--- config.mk ---
export PLATFORM = ihp-sg13g2
export DESIGN_NAME = mem_port_arbiter
export DESIGN_NICKNAME = d
export VERILOG_FILES = /design/src/rtl/mem_port_arbiter.sv
export SDC_FILE = /design/constraint.sdc
export NUM_CORES = 1
export LEC_CHECK = 0
export BUFFER_PORTS_ARGS = -buffer_cell sg13g2_buf_2
export CAP_MARGIN = 30
export CORE_ASPECT_RATIO = 1.75
export CORE_MARGIN = 20
export CORE_UTILIZATION = 25
export CTS_BUF_LIST = sg13g2_buf_2
export DETAILED_ROUTE_END_ITERATION = 16
export PLACE_DENSITY = 0.57
export RECOVER_POWER = 25
export SLEW_MARGIN = 20
export SYNTH_ARGS = -nofsm -noshare
export SYNTH_HDL_FRONTEND = slang
export SYNTH_SLANG_ARGS = --single-unit
--- constraint.sdc ---
create_clock -name clk -period 1.9 [get_ports clk]
set_input_delay 0.285 -clock clk [delete_from_list [all_inputs] [get_ports clk]]
set_output_delay 0.285 -clock clk [all_outputs]
set_load 0.02 [all_outputs]
--- src/rtl/mem_port_arbiter.sv ---
`default_nettype none
// ============================================================================
//  Module      : mem_port_arbiter
//  Description : Round-robin arbiter and fixed-latency access sequencer that
//                shares a single-ported memory between the core and the UART
//                boot loader.
//  Revision    : 1.0 - initial release
// ============================================================================
module mem_port_arbiter #(
    parameter int ADDR_WIDTH  = 32,
    parameter int DATA_WIDTH  = 32,
    parameter int MEM_LATENCY = 1
) (
    input  logic                  clk,
    input  logic                  reset,
    input  logic                  cpu_req,
    input  logic                  cpu_we,
    input  logic [ADDR_WIDTH-1:0] cpu_addr,
    input  logic [DATA_WIDTH-1:0] cpu_wdata,
    output logic [DATA_WIDTH-1:0] cpu_rdata,
    output logic                  cpu_ready,
    output logic                  cpu_hold,
    input  logic                  ldr_boot,
    input  logic                  ldr_req,
    input  logic                  ldr_we,
    input  logic [ADDR_WIDTH-1:0] ldr_addr,
    input  logic [DATA_WIDTH-1:0] ldr_wdata,
    output logic [DATA_WIDTH-1:0] ldr_rdata,
    output logic                  ldr_ready,
    output logic                  mem_we,
    output logic [ADDR_WIDTH-1:0] mem_addr,
    output logic [DATA_WIDTH-1:0] mem_wdata,
    input  logic [DATA_WIDTH-1:0] mem_rdata,
    output logic [1:0]            owner
);

    localparam int                 c_cnt_w = $clog2(MEM_LATENCY + 1) + 1;
    localparam logic [c_cnt_w-1:0] c_lat   = c_cnt_w'(MEM_LATENCY);
    localparam logic [c_cnt_w-1:0] c_one   = c_cnt_w'(1);
    localparam logic [1:0]         c_g_cpu = 2'b01;
    localparam logic [1:0]         c_g_ldr = 2'b10;

    typedef enum logic [1:0] {
        S_IDLE   = 2'd0,
        S_ACCESS = 2'd1,
        S_RESP   = 2'd2
    } state_t;

    state_t             r_state;
    logic [c_cnt_w-1:0] r_cnt;
    logic [1:0]         r_last_grant;
    logic               r_is_write;

    logic                  w_cpu_elig;
    logic                  w_ldr_elig;
    logic [1:0]            w_pick;
    logic                  w_sel_we;
    logic [ADDR_WIDTH-1:0] w_sel_addr;
    logic [DATA_WIDTH-1:0] w_sel_wdata;

    // Boot mode removes the core from arbitration entirely.
    assign w_cpu_elig = cpu_req & ~ldr_boot;
    assign w_ldr_elig = ldr_req;

    always_comb begin
        w_pick = 2'b00;
        if (w_cpu_elig && w_ldr_elig) begin
            w_pick = r_last_grant[0] ? c_g_ldr : c_g_cpu;
        end else if (w_cpu_elig) begin
            w_pick = c_g_cpu;
        end else if (w_ldr_elig) begin
            w_pick = c_g_ldr;
        end
    end

    assign w_sel_we    = w_pick[1] ? ldr_we    : cpu_we;
    assign w_sel_addr  = w_pick[1] ? ldr_addr  : cpu_addr;
    assign w_sel_wdata = w_pick[1] ? ldr_wdata : cpu_wdata;

    assign cpu_hold = ldr_boot | (cpu_req & ~cpu_ready);

    always_ff @(posedge clk or negedge reset) begin
        if (!reset) begin
            r_state      <= S_IDLE;
            r_cnt        <= '0;
            r_last_grant <= c_g_ldr;
            r_is_write   <= 1'b0;
            owner        <= 2'b00;
            mem_we       <= 1'b0;
            mem_addr     <= '0;
            mem_wdata    <= '0;
            cpu_rdata    <= '0;
            ldr_rdata    <= '0;
            cpu_ready    <= 1'b0;
            ldr_ready    <= 1'b0;
        end else begin
            cpu_ready <= 1'b0;
            ldr_ready <= 1'b0;
            case (r_state)
                S_IDLE: begin
                    if (|w_pick) begin
                        owner        <= w_pick;
                        r_last_grant <= w_pick;
                        mem_addr     <= w_sel_addr;
                        mem_wdata    <= w_sel_wdata;
                        mem_we       <= w_sel_we;
                        r_is_write   <= w_sel_we;
                        r_cnt        <= c_lat;
                        r_state      <= S_ACCESS;
                    end
                end
                S_ACCESS: begin
                    // Single write strobe: only the first ACCESS cycle writes.
                    mem_we <= 1'b0;
                    if (r_cnt == '0) begin
                        if (!r_is_write) begin
                            if (owner[0]) cpu_rdata <= mem_rdata;
                            if (owner[1]) ldr_rdata <= mem_rdata;
                        end
                        cpu_ready <= owner[0];
                        ldr_ready <= owner[1];
                        r_state   <= S_RESP;
                    end else begin
                        r_cnt <= r_cnt - c_one;
                    end
                end
                S_RESP: begin
                    owner   <= 2'b00;
                    r_state <= S_IDLE;
                end
                default: begin
                    owner   <= 2'b00;
                    mem_we  <= 1'b0;
                    r_state <= S_IDLE;
                end
            endcase
        end
    end

endmodule
`default_nettype wire
==> metrics.md, run 1 <==
| Metric | Value |
|---|---|
| Result of the run | finished, violations left |
| Violations in the final reports | max-fanout violations |
| Antenna violations before repair | 0 |
| Pwr dens | 782.2 nW/um^2 |
| Number of top-level design ports | 301 |
| Vert. Die Dim | 321.6 um |
| Area taken by multi-input logic gates | 3856 um^2 |
| Hold Buf Count CTS | 15 |
| Clock buffer count from CTS | 49 |
| Number of remaining DRC errors | 0 |
| Number of synthesized register bits | 139 |
| Instance count along the most critical hold path | 3 |
| Area leader, netlist | sg13g2_dfrbpq_1 |
| Worst ir drop on vdd | 0.006018 V |
| Count of filler cells inserted in the layout | 2813 |
| Reg2Reg Launch Point | r_state[0] |
| Number of diodes added for antenna fixing | 0 |
| Portion of the clock cycle consumed by the worst path in the final layout | roughly four fifths |
| Synthesized net count | 571 |
| Aggregate negative setup slack | 0 ns |
| Post-layout util | 33.75% |
| Kind of capture point of the worst setup path | register |
| Latest clock arrival within the worst-skew pair | about 0.45 ns |
| Total via count after detailed routing | 4441 |
| Post-Synthesis Mean Instance Area | 28.03 um^2 |
| Endpoint required time on the critical path | 2.22 ns |
| Most common cell in the netlist | sg13g2_mux2_1 |
| RSZ-0062 raised after global routing | no |
| Synthesis Warnings | 1 |
| Share of the synthesized area in the top cell type | 60.13% |
| Total of buffers placed on input and output ports | 300 |
| Achievable Freq | 0.6730 GHz |
| Dominant synthesized flop cell | sg13g2_dfrbpq_1 |
| Fin area | 14930 um^2 |
| Routed wire length | 29.28 mm |
| Register-to-register setup slack | between 0.4 and 0.5 ns |
| Final net count | 987 |
| Area Overhead vs Synth | 31.83% |
| Synth top area cells | sg13g2_dfrbpq_1 60%, sg13g2_mux2_1 31%, sg13g2_buf_16 2.4% |
| Final weighted congestion in routability-driven placement | 0.5953 |
| Metal3 Wirelength | 14.38 mm |
| Layout Skew | 0.01888 ns |
| Bufs and invs on worst path | 1 |
| Quantity of gates resized following cts | 0 |
| Slew HR | roughly four fifths |
| Worst-case clock buffer depth | 3 |
| Post-CTS setup buffers | 0 |
| Max stage delay cell, worst path | sg13g2_nand3b_1 |
| FF+latch area | 6809 um^2 |
| Detail Route Antenna Nets | 0 |
| Crit path arrival time | around 1.8 ns |
| Mapped Area | 11330 um^2 |
| Routed via count divided by cell count | 5.357 |
| Total leakage power | 1936 nW |
| Die extent in x | 200.9 um |
| TritonCTS clock tree | built |
| Final critical delay including setup and external delays | between 1 and 1.5 ns |
| Metal2 wire length | 14.62 mm |
| FF-to-FF End | cpu_rdata[27] |
| Total number of H-tree levels | 5 |
| Number of detailed-route iterations in the first pass | 4 |
| Crit-path leading delay family | simple AND/OR/NAND/NOR gates |
| Area of the die | 64600 um^2 |
| Cell depth of the worst flop-to-flop path | 5 |
| Stage delay of the slowest cell on the critical path | 0.41 ns |
| Avg WL per Cell | 35.32 um |
| Max-cap viol count | 0 |
| Total setup violations reported at the end of the flow | 0 |
| Sinks on Clock Net | 139 |
| Number of tap cells added at floorplan | 0 |
| Via count of the first global-routing pass | 5024 |
| Register area share after synthesis | around 60% |
| Number of design-rule violations left by the first detailed-router iteration | 201 |
| Hold Violations, Final | 0 |
| Worst Path Class, Setup | register to register |
| Hold crit path type | input port to register |
| Min-Delay Startpoint | ldr_req |
| Placement Cell Area | roughly 14000 um^2 |
| List of cells traversed by the critical path | nor2b_2 -> and2_1 -> nand3b_1 -> buf_2 -> mux2_1 |
| Routed length on Metal4 | 287 um |
| Worst-margin pin slew | 0.4703 ns |
| Cells after synthesis | 404 |
| Root Driver | sg13g2_buf_2 |
| Pre-CTS setup slack | 0.2758 ns |
| Worst Path Max Fanout | 7 |
| Initial standard-cell utilization of the core | 25.60% |
| Startpoint type of the worst setup path | register |
| Number of pins with negative max-slew slack in the final report | 0 |
| Unique masters post-synth | 22 |
| Fraction of final layout cells sized beyond drive strength 1 | 43.18% |
| Standard cell core area | 44240 um^2 |
| Synth top cells by count | 192 x sg13g2_mux2_1, 139 x sg13g2_dfrbpq_1, 9 x sg13g2_buf_4, 8 x sg13g2_buf_8 |
| Wire length of the first global-routing pass | 40.45 mm |
| Max-fanout violation count | 1 |
| HPWL Detailed | 23.79 mm |
| Maximum number of pins on one net before global-route repair | 17 |
| Tot GR Track Use | 5.857% |
| Site Rows | 73 |
| Final worst slack | 0.4140 ns |
| Clk slew on worst S/H paths | 0.06 ns |
| Logic depth of the worst path, buffers included | 5 |
| Residual overflow from global routing | 0 |
| Sink of the worst hold path | owner[1] |
==> cell type report <==
class,count,share of cell area (%)
Clock buffer,49,2.977
Clock inverter,11,0.4010
Inverter,5,0.1823
Multi-Input combinational cell,232,25.82
Sequential cell,139,45.61
Timing Repair Buffer,393,25.01
==> worst reg2reg max path, stage by stage, from the launching register on <==
cell             delay [ns]
sg13g2_dfrbpq_1        0.26
sg13g2_nor2b_2         0.15
sg13g2_and2_1          0.14
sg13g2_nand3b_1        0.41
sg13g2_buf_2           0.25
sg13g2_mux2_1          0.15
==> flip-flops by register name (all words and copies together), names as in the netlist <==
signal and cells:
cpu_rdata 32, ldr_rdata 32, mem_addr 32, mem_wdata 32
owner 2, r_cnt 2, r_state 2, cpu_ready 1
ldr_ready 1, mem_we 1, r_is_write 1, r_last_grant 1
==> metrics by stage <==
stage          total power, mW  instances  hold WS [ns]
6_report                 11.68        829       0.08436
5_1_grt                  12.31        829       0.01764
4_1_cts                  11.82        812     0.0002084
3_5_place_dp             10.50        737        0.2808
3_3_place_gp             10.50        737        0.2794
2_1_floorplan            8.904        404        0.2675
==> cell usage in the layout (no fill, tap or decap), types with 2 or more instances in the layout <==
master | synthesis | final
sg13g2_and2_1 | 4 | 4
sg13g2_nand2_1 | 4 | 4
sg13g2_buf_1 | 2 | 54
sg13g2_nor2_1 | 4 | 4
sg13g2_dfrbpq_1 | 139 | 139
sg13g2_dlygate4sd3_1 | 0 | 32
sg13g2_inv_1 | 5 | 16
sg13g2_a22oi_1 | 3 | 3
sg13g2_nand3b_1 | 2 | 2
sg13g2_mux2_1 | 192 | 192
sg13g2_buf_8 | 8 | 2
sg13g2_nand3_1 | 2 | 2
sg13g2_a21oi_1 | 6 | 6
sg13g2_buf_2 | 3 | 353
sg13g2_nor2b_2 | 2 | 2
sg13g2_o21ai_1 | 6 | 6
sg13g2_nor2b_1 | 2 | 2
sg13g2_nor3_1 | 2 | 2
==> layer usage <==
layer,up-vias,GRT usage [%],share of wire (%)
Metal1,2386,-,-
Metal2,2035,13.33,50
Metal3,20,10.13,49
Metal4,0,0.2566,0.98
Metal5,-,0,0
==> kinds of logic (layout without fill, tap and decap cells) <==
group / after synthesis / in the layout / share of synthesized area [%]
AOI/OAI and AO/OA: 16 / 16 / 1.361
buffers and inverters: 33 / 458 / 5.832
muxes: 192 / 192 / 30.76
and+or+nand+nor: 24 / 24 / 1.922
DFF: 139 / 139 / 60.13
==> power by group <==
| part | internal (mW) | switching [mW] |
|---|---|---|
| combinational | 2.02 | 1.94 |
| sequential | 5.93 | 0.499 |
| clock | 0.525 | 0.757 |
==> worst max path at each step <==
stage / slack [ns] / to / startpoint
3_5_place_dp: 0.28 / mem_addr[23] / ldr_boot
4_1_cts: 0.41 / cpu_rdata[29] / r_state[0]
2_1_floorplan: 0.76 / mem_addr[0] / ldr_boot
5_1_grt: 0.28 / cpu_rdata[23] / r_state[0]
6_report: 0.41 / cpu_rdata[27] / r_state[0]
3_3_place_gp: 0.29 / mem_addr[24] / ldr_boot
(Power assumes the default switching activity.)
==> inputs of run 2 (changes only) <==
Settings changed: ABC_AREA from default to 1.
Clock period 1.9 ns to 1.3 ns, I/O delays scaled along.
==> metrics.md, run 2 <==
| Metric | Value |
|---|---|
| Number of pins with negative max-slew slack in the final report | 0 (unchanged) |
| Fin area | 19420 um^2 (was 14930 um^2) |
| Final critical delay including setup and external delays | 1.214 ns (was 1.486 ns) |
| Metal2 wire length | 21.93 mm (was 14.62 mm) |
| Cells after synthesis | 894 (was 404) |
| Slew HR | 89.72% (was 81.24%) |
| Top cell by count, worst path | sg13g2_buf_8 |
| Synth top area cells | sg13g2_dfrbpq_1 52%, sg13g2_nand2_1 18%, sg13g2_nand3_1 9.3% (was sg13g2_dfrbpq_1 60%, sg13g2_mux2_1 31%, sg13g2_buf_16 2.4%) |
| Routed length on Metal4 | 2.371 mm (was 287 um) |
| Unique masters post-synth | 20 (was 22) |
| Max-fanout violation count | 1 (unchanged) |
| Endpoint required time on the critical path | 1.67 ns (was 2.22 ns) |
| Synthesized net count | 1061 (was 571) |
| Startpoint type of the worst setup path | register (unchanged) |
| Max-cap viol count | 0 (unchanged) |
| Post-Synthesis Mean Instance Area | 14.65 um^2 (was 28.03 um^2) |
| Root Driver | sg13g2_buf_2 (unchanged) |
| Clock power frac | 10.4% (was 11.0%) |
| Share of the synthesized area in the top cell type | 52.00% (was 60.13%) |
| Routed wire length | 40.84 mm (was 29.28 mm) |
| Standard cell core area | 51600 um^2 (was 44240 um^2) |
| Post-layout total power | 18.17 mW (was 11.68 mW) |
| Instance count along the most critical hold path | 5 (was 3) |
| Total number of H-tree levels | 5 (unchanged) |
| Number of design-rule violations left by the first detailed-router iteration | 470 (was 201) |
| GRT Max-Usage Layer | Metal2 (unchanged) |
| Most common cell in the netlist | sg13g2_nand2_1 (was sg13g2_mux2_1) |
| Aggregate negative setup slack | 0 ns (unchanged) |
| Synth top cells by count | 329 x sg13g2_nand2_1, 139 x sg13g2_dfrbpq_1, 137 x sg13g2_inv_1, 134 x sg13g2_nand3_1, 64 x sg13g2_nand4_1 (was 192 x sg13g2_mux2_1, 139 x sg13g2_dfrbpq_1, 9 x sg13g2_buf_4, 8 x sg13g2_buf_8) |
| Crit path arrival time | 1.59 ns (was 1.81 ns) |
| Sequential fraction of design power | 51.7% (was 55.1%) |
| Pwr dens | 935.7 nW/um^2 (was 782.2 nW/um^2) |
| Maximum number of pins on one net before global-route repair | 17 (unchanged) |
| Clock buffer count from CTS | 49 (unchanged) |
| Most common cell after layout, fill and taps aside | sg13g2_buf_2 (unchanged) |
| Internal power of the cells | 12.32 mW (was 8.479 mW) |
| Max stage delay cell, worst path | sg13g2_dfrbpq_1 (was sg13g2_nand3b_1) |
| Fraction of final layout cells sized beyond drive strength 1 | 27.48% (was 43.18%) |
| Min-Delay Startpoint | ldr_wdata[23] (was ldr_req) |
| Synthesis Warnings | 1 (unchanged) |
| Hold Violations, Final | 0 (unchanged) |
| Combinational group share of total power | 37.9% (was 33.9%) |
| Leading cell types in the layout, fill and taps excluded | 375 x sg13g2_buf_2, 329 x sg13g2_nand2_1, 165 x sg13g2_dlygate4sd3_1 (was 353 x sg13g2_buf_2, 192 x sg13g2_mux2_1, 139 x sg13g2_dfrbpq_1) |
| Total of buffers placed on input and output ports | 300 (unchanged) |
| Register-to-register setup slack | 0.09 ns (was 0.41 ns) |
| Total setup violations reported at the end of the flow | 0 (unchanged) |
| Sink of the worst hold path | mem_wdata[23] (was owner[1]) |
| GRT Metal3 Usage | 10.21% (was 10.13%) |
| Metal3 Wirelength | 16.54 mm (was 14.38 mm) |
| Number of detailed-route iterations in the first pass | 5 (was 4) |
| Number of diodes added for antenna fixing | 0 (unchanged) |
| FF-to-FF End | cpu_rdata[27] (unchanged) |
| Achievable Freq | 0.8234 GHz (was 0.6730 GHz) |
| Residual overflow from global routing | 0 (unchanged) |
| Worst-margin pin slew | 0.2578 ns (was 0.4703 ns) |
| Tot GR Track Use | 7.431% (was 5.857%) |
| Initial standard-cell utilization of the core | 25.38% (was 25.60%) |
| TritonCTS clock tree | built (unchanged) |
| Area leader, netlist | sg13g2_dfrbpq_1 (unchanged) |
| Portion of the clock cycle consumed by the worst path in the final layout | 93.42% (was 78.21%) |
| Final weighted congestion in routability-driven placement | 0.5632 (was 0.5953) |
| Number of top-level design ports | 301 (unchanged) |
| Via count of the first global-routing pass | 7980 (was 5024) |
| Routed via count divided by cell count | 5.278 (was 5.357) |
| List of cells traversed by the critical path | nand2_2 -> nor3_2 -> buf_2 -> buf_8 -> buf_8 -> buf_4 -> nand4_1 -> nand2_1 (was nor2b_2 -> and2_1 -> nand3b_1 -> buf_2 -> mux2_1) |
| Reg2Reg Launch Point | r_state[0] (unchanged) |
| Clk slew on worst S/H paths | 0.06 ns (about the same) |
| Area of the die | 73020 um^2 (was 64600 um^2) |
| Vert. Die Dim | 342.8 um (was 321.6 um) |
| Die extent in x | 213.0 um (was 200.9 um) |
| Pre-CTS setup slack | -0.1534 ns (was 0.2758 ns) |
| Layout Skew | 0.01527 ns (was 0.01888 ns) |
| Cell depth of the worst flop-to-flop path | 8 (was 5) |
| Violations in the final reports | max-fanout violations (unchanged) |
| Worst Path Class, Setup | register to register (unchanged) |
| Number of tap cells added at floorplan | 0 (unchanged) |
| Mapped Area | 13100 um^2 (was 11330 um^2) |
| Stage delay of the slowest cell on the critical path | 0.22 ns (was 0.41 ns) |
| RSZ-0062 raised after global routing | yes (was no) |
| Switching power | 5.849 mW (was 3.198 mW) |
| Result of the run | finished, violations left (unchanged) |
| Placement Cell Area | 16160 um^2 (was 13920 um^2) |
| Wire length of the first global-routing pass | 59.60 mm (was 40.45 mm) |
| Number of synthesized register bits | 139 (unchanged) |
| Worst Path Max Fanout | 8 (was 7) |
| HPWL Detailed | 31.09 mm (was 23.79 mm) |
| Number of remaining DRC errors | 0 (unchanged) |
| Hold crit path type | input port to register (unchanged) |
| Antenna violations before repair | 0 (unchanged) |
| Kind of capture point of the worst setup path | register (unchanged) |
| Area Overhead vs Synth | 48.25% (was 31.83%) |
| Detail Route Antenna Nets | 0 (unchanged) |
| Worst-case clock buffer depth | 3 (unchanged) |
| Final net count | 1657 (was 987) |
| Global-route Metal4 utilization | 0.7549% (was 0.2566%) |
| Dominant synthesized flop cell | sg13g2_dfrbpq_1 (unchanged) |
| Global routing Metal2 resource utilization | 19.91% (was 13.33%) |
| Site Rows | 79 (was 73) |
| Worst ir drop on vdd | 0.008699 V (was 0.006018 V) |
| Sinks on Clock Net | 139 (unchanged) |
| Final worst slack | 0.08559 ns (was 0.4140 ns) |
| Total via count after detailed routing | 7912 (was 4441) |
| Latest clock arrival within the worst-skew pair | 0.49 ns (was 0.45 ns) |
| Avg WL per Cell | 27.25 um (was 35.32 um) |
| Total leakage power | 2151 nW (was 1936 nW) |
| Register area share after synthesis | 52.00% (was 60.13%) |
| Switching share of power | 32.19% (was 27.38%) |
-- run 2: cell count changes in the layout (fill, tap and decap cells not counted), sizes merged, moves of 4 or more --
| cell | before | now |
|---|---|---|
| inv | 16 | 151 |
| nand4 | 0 | 64 |
| mux2 | 192 | 0 |
| buf | 410 | 497 |
| nand2 | 4 | 333 |
| dlygate4sd3 | 32 | 165 |
| nand3 | 2 | 134 |
| a21oi | 6 | 2 |
-- run 2: layout make-up --
type / instances / area, um^2
sequential: 139 / 6817
clock inverter: 11 / 59.88
inverter: 140 / 774.7
multi-input combinational: 547 / 4502
clock buffer: 49 / 444.5
fill: 3274 / 32190
timing repair buffer: 613 / 6819
-- run 2: power groups by stage --
stage / Sequential [mW] / Clock [mW] / Combinational (mW)
5_1_grt: 9.56 / 2.15 / 7.59
3_3_place_gp: 9.51 / 0 / 6.51
2_1_floorplan: 10.4 / 0 / 2.72
3_5_place_dp: 9.52 / 0 / 6.56
6_report: 9.40 / 1.89 / 6.88
4_1_cts: 9.44 / 1.93 / 6.88
-- run 2: worst max-delay path by stage --
stage | from | end | cells past startpoint
floorplan | r_state[1] | mem_addr[22] | 8
global placement | r_state[1] | cpu_rdata[2] | 8
detailed placement | cpu_req | mem_addr[28] | 11
CTS | r_state[1] | ldr_rdata[2] | 7
global route | r_state[1] | cpu_rdata[22] | 9
finish | r_state[0] | cpu_rdata[27] | 8
-- run 2: timing repair --
item,4_1_cts,5_1_grt
pin swaps,0,4
setup buffers,0,7
endpoints found under the hold margin,135,2
endpoints found under the setup margin,2,61
hold buffers,163,2
gates resized for setup,3,14
-- run 2: logic make-up (layout without fill, tap and decap cells) --
| logic type | after synthesis | in the layout | synth area share (%) |
|---|---|---|---|
| compound gates | 8 | 8 | 0.5542 |
| buf+inv | 208 | 813 | 13.63 |
| flops | 139 | 139 | 52.00 |
| simple gates | 539 | 539 | 33.82 |
-- run 2: worst max-delay path, delay by kind of cell, from the launching register on --
family                 cells  cell delay (ns)
AND/OR/NAND/NOR            4             0.47
buffers and inverters      4             0.41
flip-flops                 1             0.22
-- run 2: per-layer routing --
metal   share of wire, %  up-vias
Metal1                 -     4108
Metal4               5.8        0
Metal5                 0        -
Metal2                54     3536
Metal3                40      268
-- run 2: per-stage QoR --
step | hold slack, ns | util [%] | cells
3_3_place_gp | 0.2772 | 31.29 | 1265
2_1_floorplan | 0.2665 | - | 894
5_1_grt | 0.02029 | 37.63 | 1499
6_report | 0.09631 | 37.63 | 1499
4_1_cts | 0.009652 | 37.48 | 1490
3_5_place_dp | 0.2775 | 31.32 | 1267
==> inputs of run 3 (changes only) <==
--- a/config.mk
+++ b/config.mk
@@ -21 +21,2 @@
 export SYNTH_SLANG_ARGS = --single-unit
+export TNS_END_PERCENT = 20
==> constraint.sdc (replaced) <==
create_clock -name clk -period 1.3 [get_ports clk]
set_input_delay 0.13 -clock clk [delete_from_list [all_inputs] [get_ports clk]]
set_output_delay 0.13 -clock clk [all_outputs]
set_load 0.02 [all_outputs]
==> metrics.md, run 3 (same netlist as run 2, synthesis figures left out) <==
| Metric | Value |
|---|---|
| Area Overhead vs Synth | 47.44% (was 48.25%) |
| Metal2 wire length | 20.67 mm (was 21.93 mm) |
| Tot GR Track Use | 7.175% (was 7.431%) |
| HPWL Detailed | 30.00 mm (was 31.09 mm) |
| Final critical delay including setup and external delays | 1.196 ns (was 1.214 ns) |
| TritonCTS clock tree | built (unchanged) |
| Standard cell core area | 51600 um^2 (unchanged) |
| Routed length on Metal4 | 2.029 mm (was 2.371 mm) |
| Fraction of final layout cells sized beyond drive strength 1 | 27.21% (was 27.48%) |
| Residual overflow from global routing | 0 (unchanged) |
| Max-fanout violation count | 1 (unchanged) |
| Number of diodes added for antenna fixing | 0 (unchanged) |
| Final weighted congestion in routability-driven placement | 0.5613 (was 0.5632) |
| Most common cell after layout, fill and taps aside | sg13g2_buf_2 (unchanged) |
| Total leakage power | 2152 nW (was 2151 nW) |
| Number of tap cells added at floorplan | 0 (unchanged) |
| Latest clock arrival within the worst-skew pair | 0.48 ns (was 0.49 ns) |
| Number of detailed-route iterations in the first pass | 5 (unchanged) |
| Leading cell types in the layout, fill and taps excluded | 376 x sg13g2_buf_2, 329 x sg13g2_nand2_1, 167 x sg13g2_dlygate4sd3_1 (was 375 x sg13g2_buf_2, 329 x sg13g2_nand2_1, 165 x sg13g2_dlygate4sd3_1) |
| Area of the die | 73020 um^2 (unchanged) |
| Max-cap viol count | 0 (unchanged) |
| Violations in the final reports | max-fanout violations (unchanged) |
| Worst setup path endpoint | mem_wdata[20] (was cpu_rdata[27]) |
| Routed via count divided by cell count | 5.241 (was 5.278) |
| Min-Delay Startpoint | cpu_req (was ldr_wdata[23]) |
| Worst-margin pin slew | 0.2565 ns (was 0.2578 ns) |
| Endpoint required time on the critical path | 1.66 ns (was 1.67 ns) |
| Maximum number of pins on one net before global-route repair | 17 (unchanged) |
| Total via count after detailed routing | 7840 (was 7912) |
| Via count of the first global-routing pass | 8049 (was 7980) |
| Root Driver | sg13g2_buf_2 (unchanged) |
| Startpoint of the most critical setup path | r_state[1] (was r_state[0]) |
| Worst Path Class, Setup | register to register (unchanged) |
| Avg WL per Cell | 26.37 um (was 27.25 um) |
| Antenna violations before repair | 0 (unchanged) |
| Post-layout util | 37.42% (was 37.63%) |
| Number of design-rule violations left by the first detailed-router iteration | 492 (was 470) |
| Worst-case clock buffer depth | 3 (unchanged) |
| Total setup violations reported at the end of the flow | 0 (unchanged) |
| Number of pins with negative max-slew slack in the final report | 0 (unchanged) |
| Hold Violations, Final | 0 (unchanged) |
| RSZ-0062 raised after global routing | no (was yes) |
| Kind of capture point of the worst setup path | register (unchanged) |
| Number of remaining DRC errors | 0 (unchanged) |
| Clock buffer count from CTS | 49 (unchanged) |
| Wire length of the first global-routing pass | 57.97 mm (was 59.60 mm) |
| Cell depth of the worst flop-to-flop path | 6 (was 8) |
| Post-layout total power | 17.96 mW (was 18.17 mW) |
| Register-to-register setup slack | 0.10 ns (was 0.09 ns) |
| Startpoint type of the worst setup path | register (unchanged) |
| Site Rows | 79 (unchanged) |
| Hold crit path type | input port to register (unchanged) |
| Sinks on Clock Net | 139 (unchanged) |
| Layout Skew | 0.02027 ns (was 0.01527 ns) |
| Clk slew on worst S/H paths | 0.08 ns (was 0.06 ns) |
| Initial standard-cell utilization of the core | 25.38% (unchanged) |
| FF-to-FF End | mem_wdata[20] (was cpu_rdata[27]) |
| Worst hold margin | 0.07512 ns (was 0.09631 ns) |
| Metal3 Wirelength | 16.76 mm (was 16.54 mm) |
| Final net count | 1654 (was 1657) |
| Die extent in x | 213.0 um (unchanged) |
| Result of the run | finished, violations left (unchanged) |
| Reg2Reg Launch Point | r_state[1] (was r_state[0]) |
| Vert. Die Dim | 342.8 um (unchanged) |
| Pre-CTS setup slack | 0.09093 ns (was -0.1534 ns) |
| Pwr dens | 930.0 nW/um^2 (was 935.7 nW/um^2) |
| Worst Path Max Fanout | 3 (was 8) |
| Portion of the clock cycle consumed by the worst path in the final layout | 91.97% (was 93.42%) |
| Slew HR | 89.77% (was 89.72%) |
| Total number of H-tree levels | 5 (unchanged) |
| Number of top-level design ports | 301 (unchanged) |
| Crit path arrival time | 1.56 ns (was 1.59 ns) |
| Aggregate negative setup slack | 0 ns (unchanged) |
| Final worst slack | 0.1044 ns (was 0.08559 ns) |
| Total of buffers placed on input and output ports | 300 (unchanged) |
| Achievable Freq | 0.8364 GHz (was 0.8234 GHz) |
| Detail Route Antenna Nets | 0 (unchanged) |
| Routed wire length | 39.45 mm (was 40.84 mm) |
| Worst ir drop on vdd | 0.01104 V (was 0.008699 V) |
[run 3: where the power goes]
part | switching [mW] | internal, mW
Clock | 1.10 | 0.768
Sequential | 0.751 | 8.66
Combinational | 3.91 | 2.76
Total | 5.77 | 12.2
[run 3: metal layers]
| layer | share of wire (%) | up-vias | track usage [%] |
|---|---|---|---|
| Metal3 | 42 | 227 | 10.52 |
| Metal4 | 5.1 | 0 | 0.6583 |
| Metal2 | 52 | 3516 | 18.45 |
| Metal1 | - | 4097 | - |
| Metal5 | 0 | - | 0 |
[run 3: cell type report]
cell class                 count  area (um^2)
clock inverter                11        59.88
sequential                   139         6817
inverter                     140        774.7
clock buffer                  49        444.5
fill                        3270        32290
multi-input combinational    547         4505
timing repair buffer         610         6708
[run 3: per-stage QoR]
stage               instance area, um^2  std cells
floorplan                         13100        894
global placement                  16050       1266
detailed placement                16050       1266
CTS                               19280       1492
global route                      19310       1496
finish                            19310       1496
[run 3: what timing repair did]
action,4_1_cts,5_1_grt
hold endpoints to repair,137,0
pin swaps,0,3
hold buffers,167,0
setup buffers,0,4
resized for setup,1,18
setup endpoints to repair,1,42
[run 3: worst max-delay path, cell delays in order (launching register included)]
cell                  delay, ns
sg13g2_dfrbpq_2            0.23
sg13g2_nor2_2              0.08
sg13g2_nor2b_2             0.14
sg13g2_buf_1               0.11
sg13g2_nand3_1             0.09
sg13g2_dlygate4sd3_1       0.39
sg13g2_nand2_1             0.03
[run 3: how the worst min path moves through the flow]
stage	depth (start not counted)	slack [ns]	endpoint
5_1_grt	6	0.02	mem_we
3_3_place_gp	2	0.28	cpu_rdata[23]
4_1_cts	6	0.05	mem_we
6_report	6	0.08	mem_we
3_5_place_dp	2	0.28	ldr_rdata[30]
2_1_floorplan	0	0.23	cpu_rdata[0]
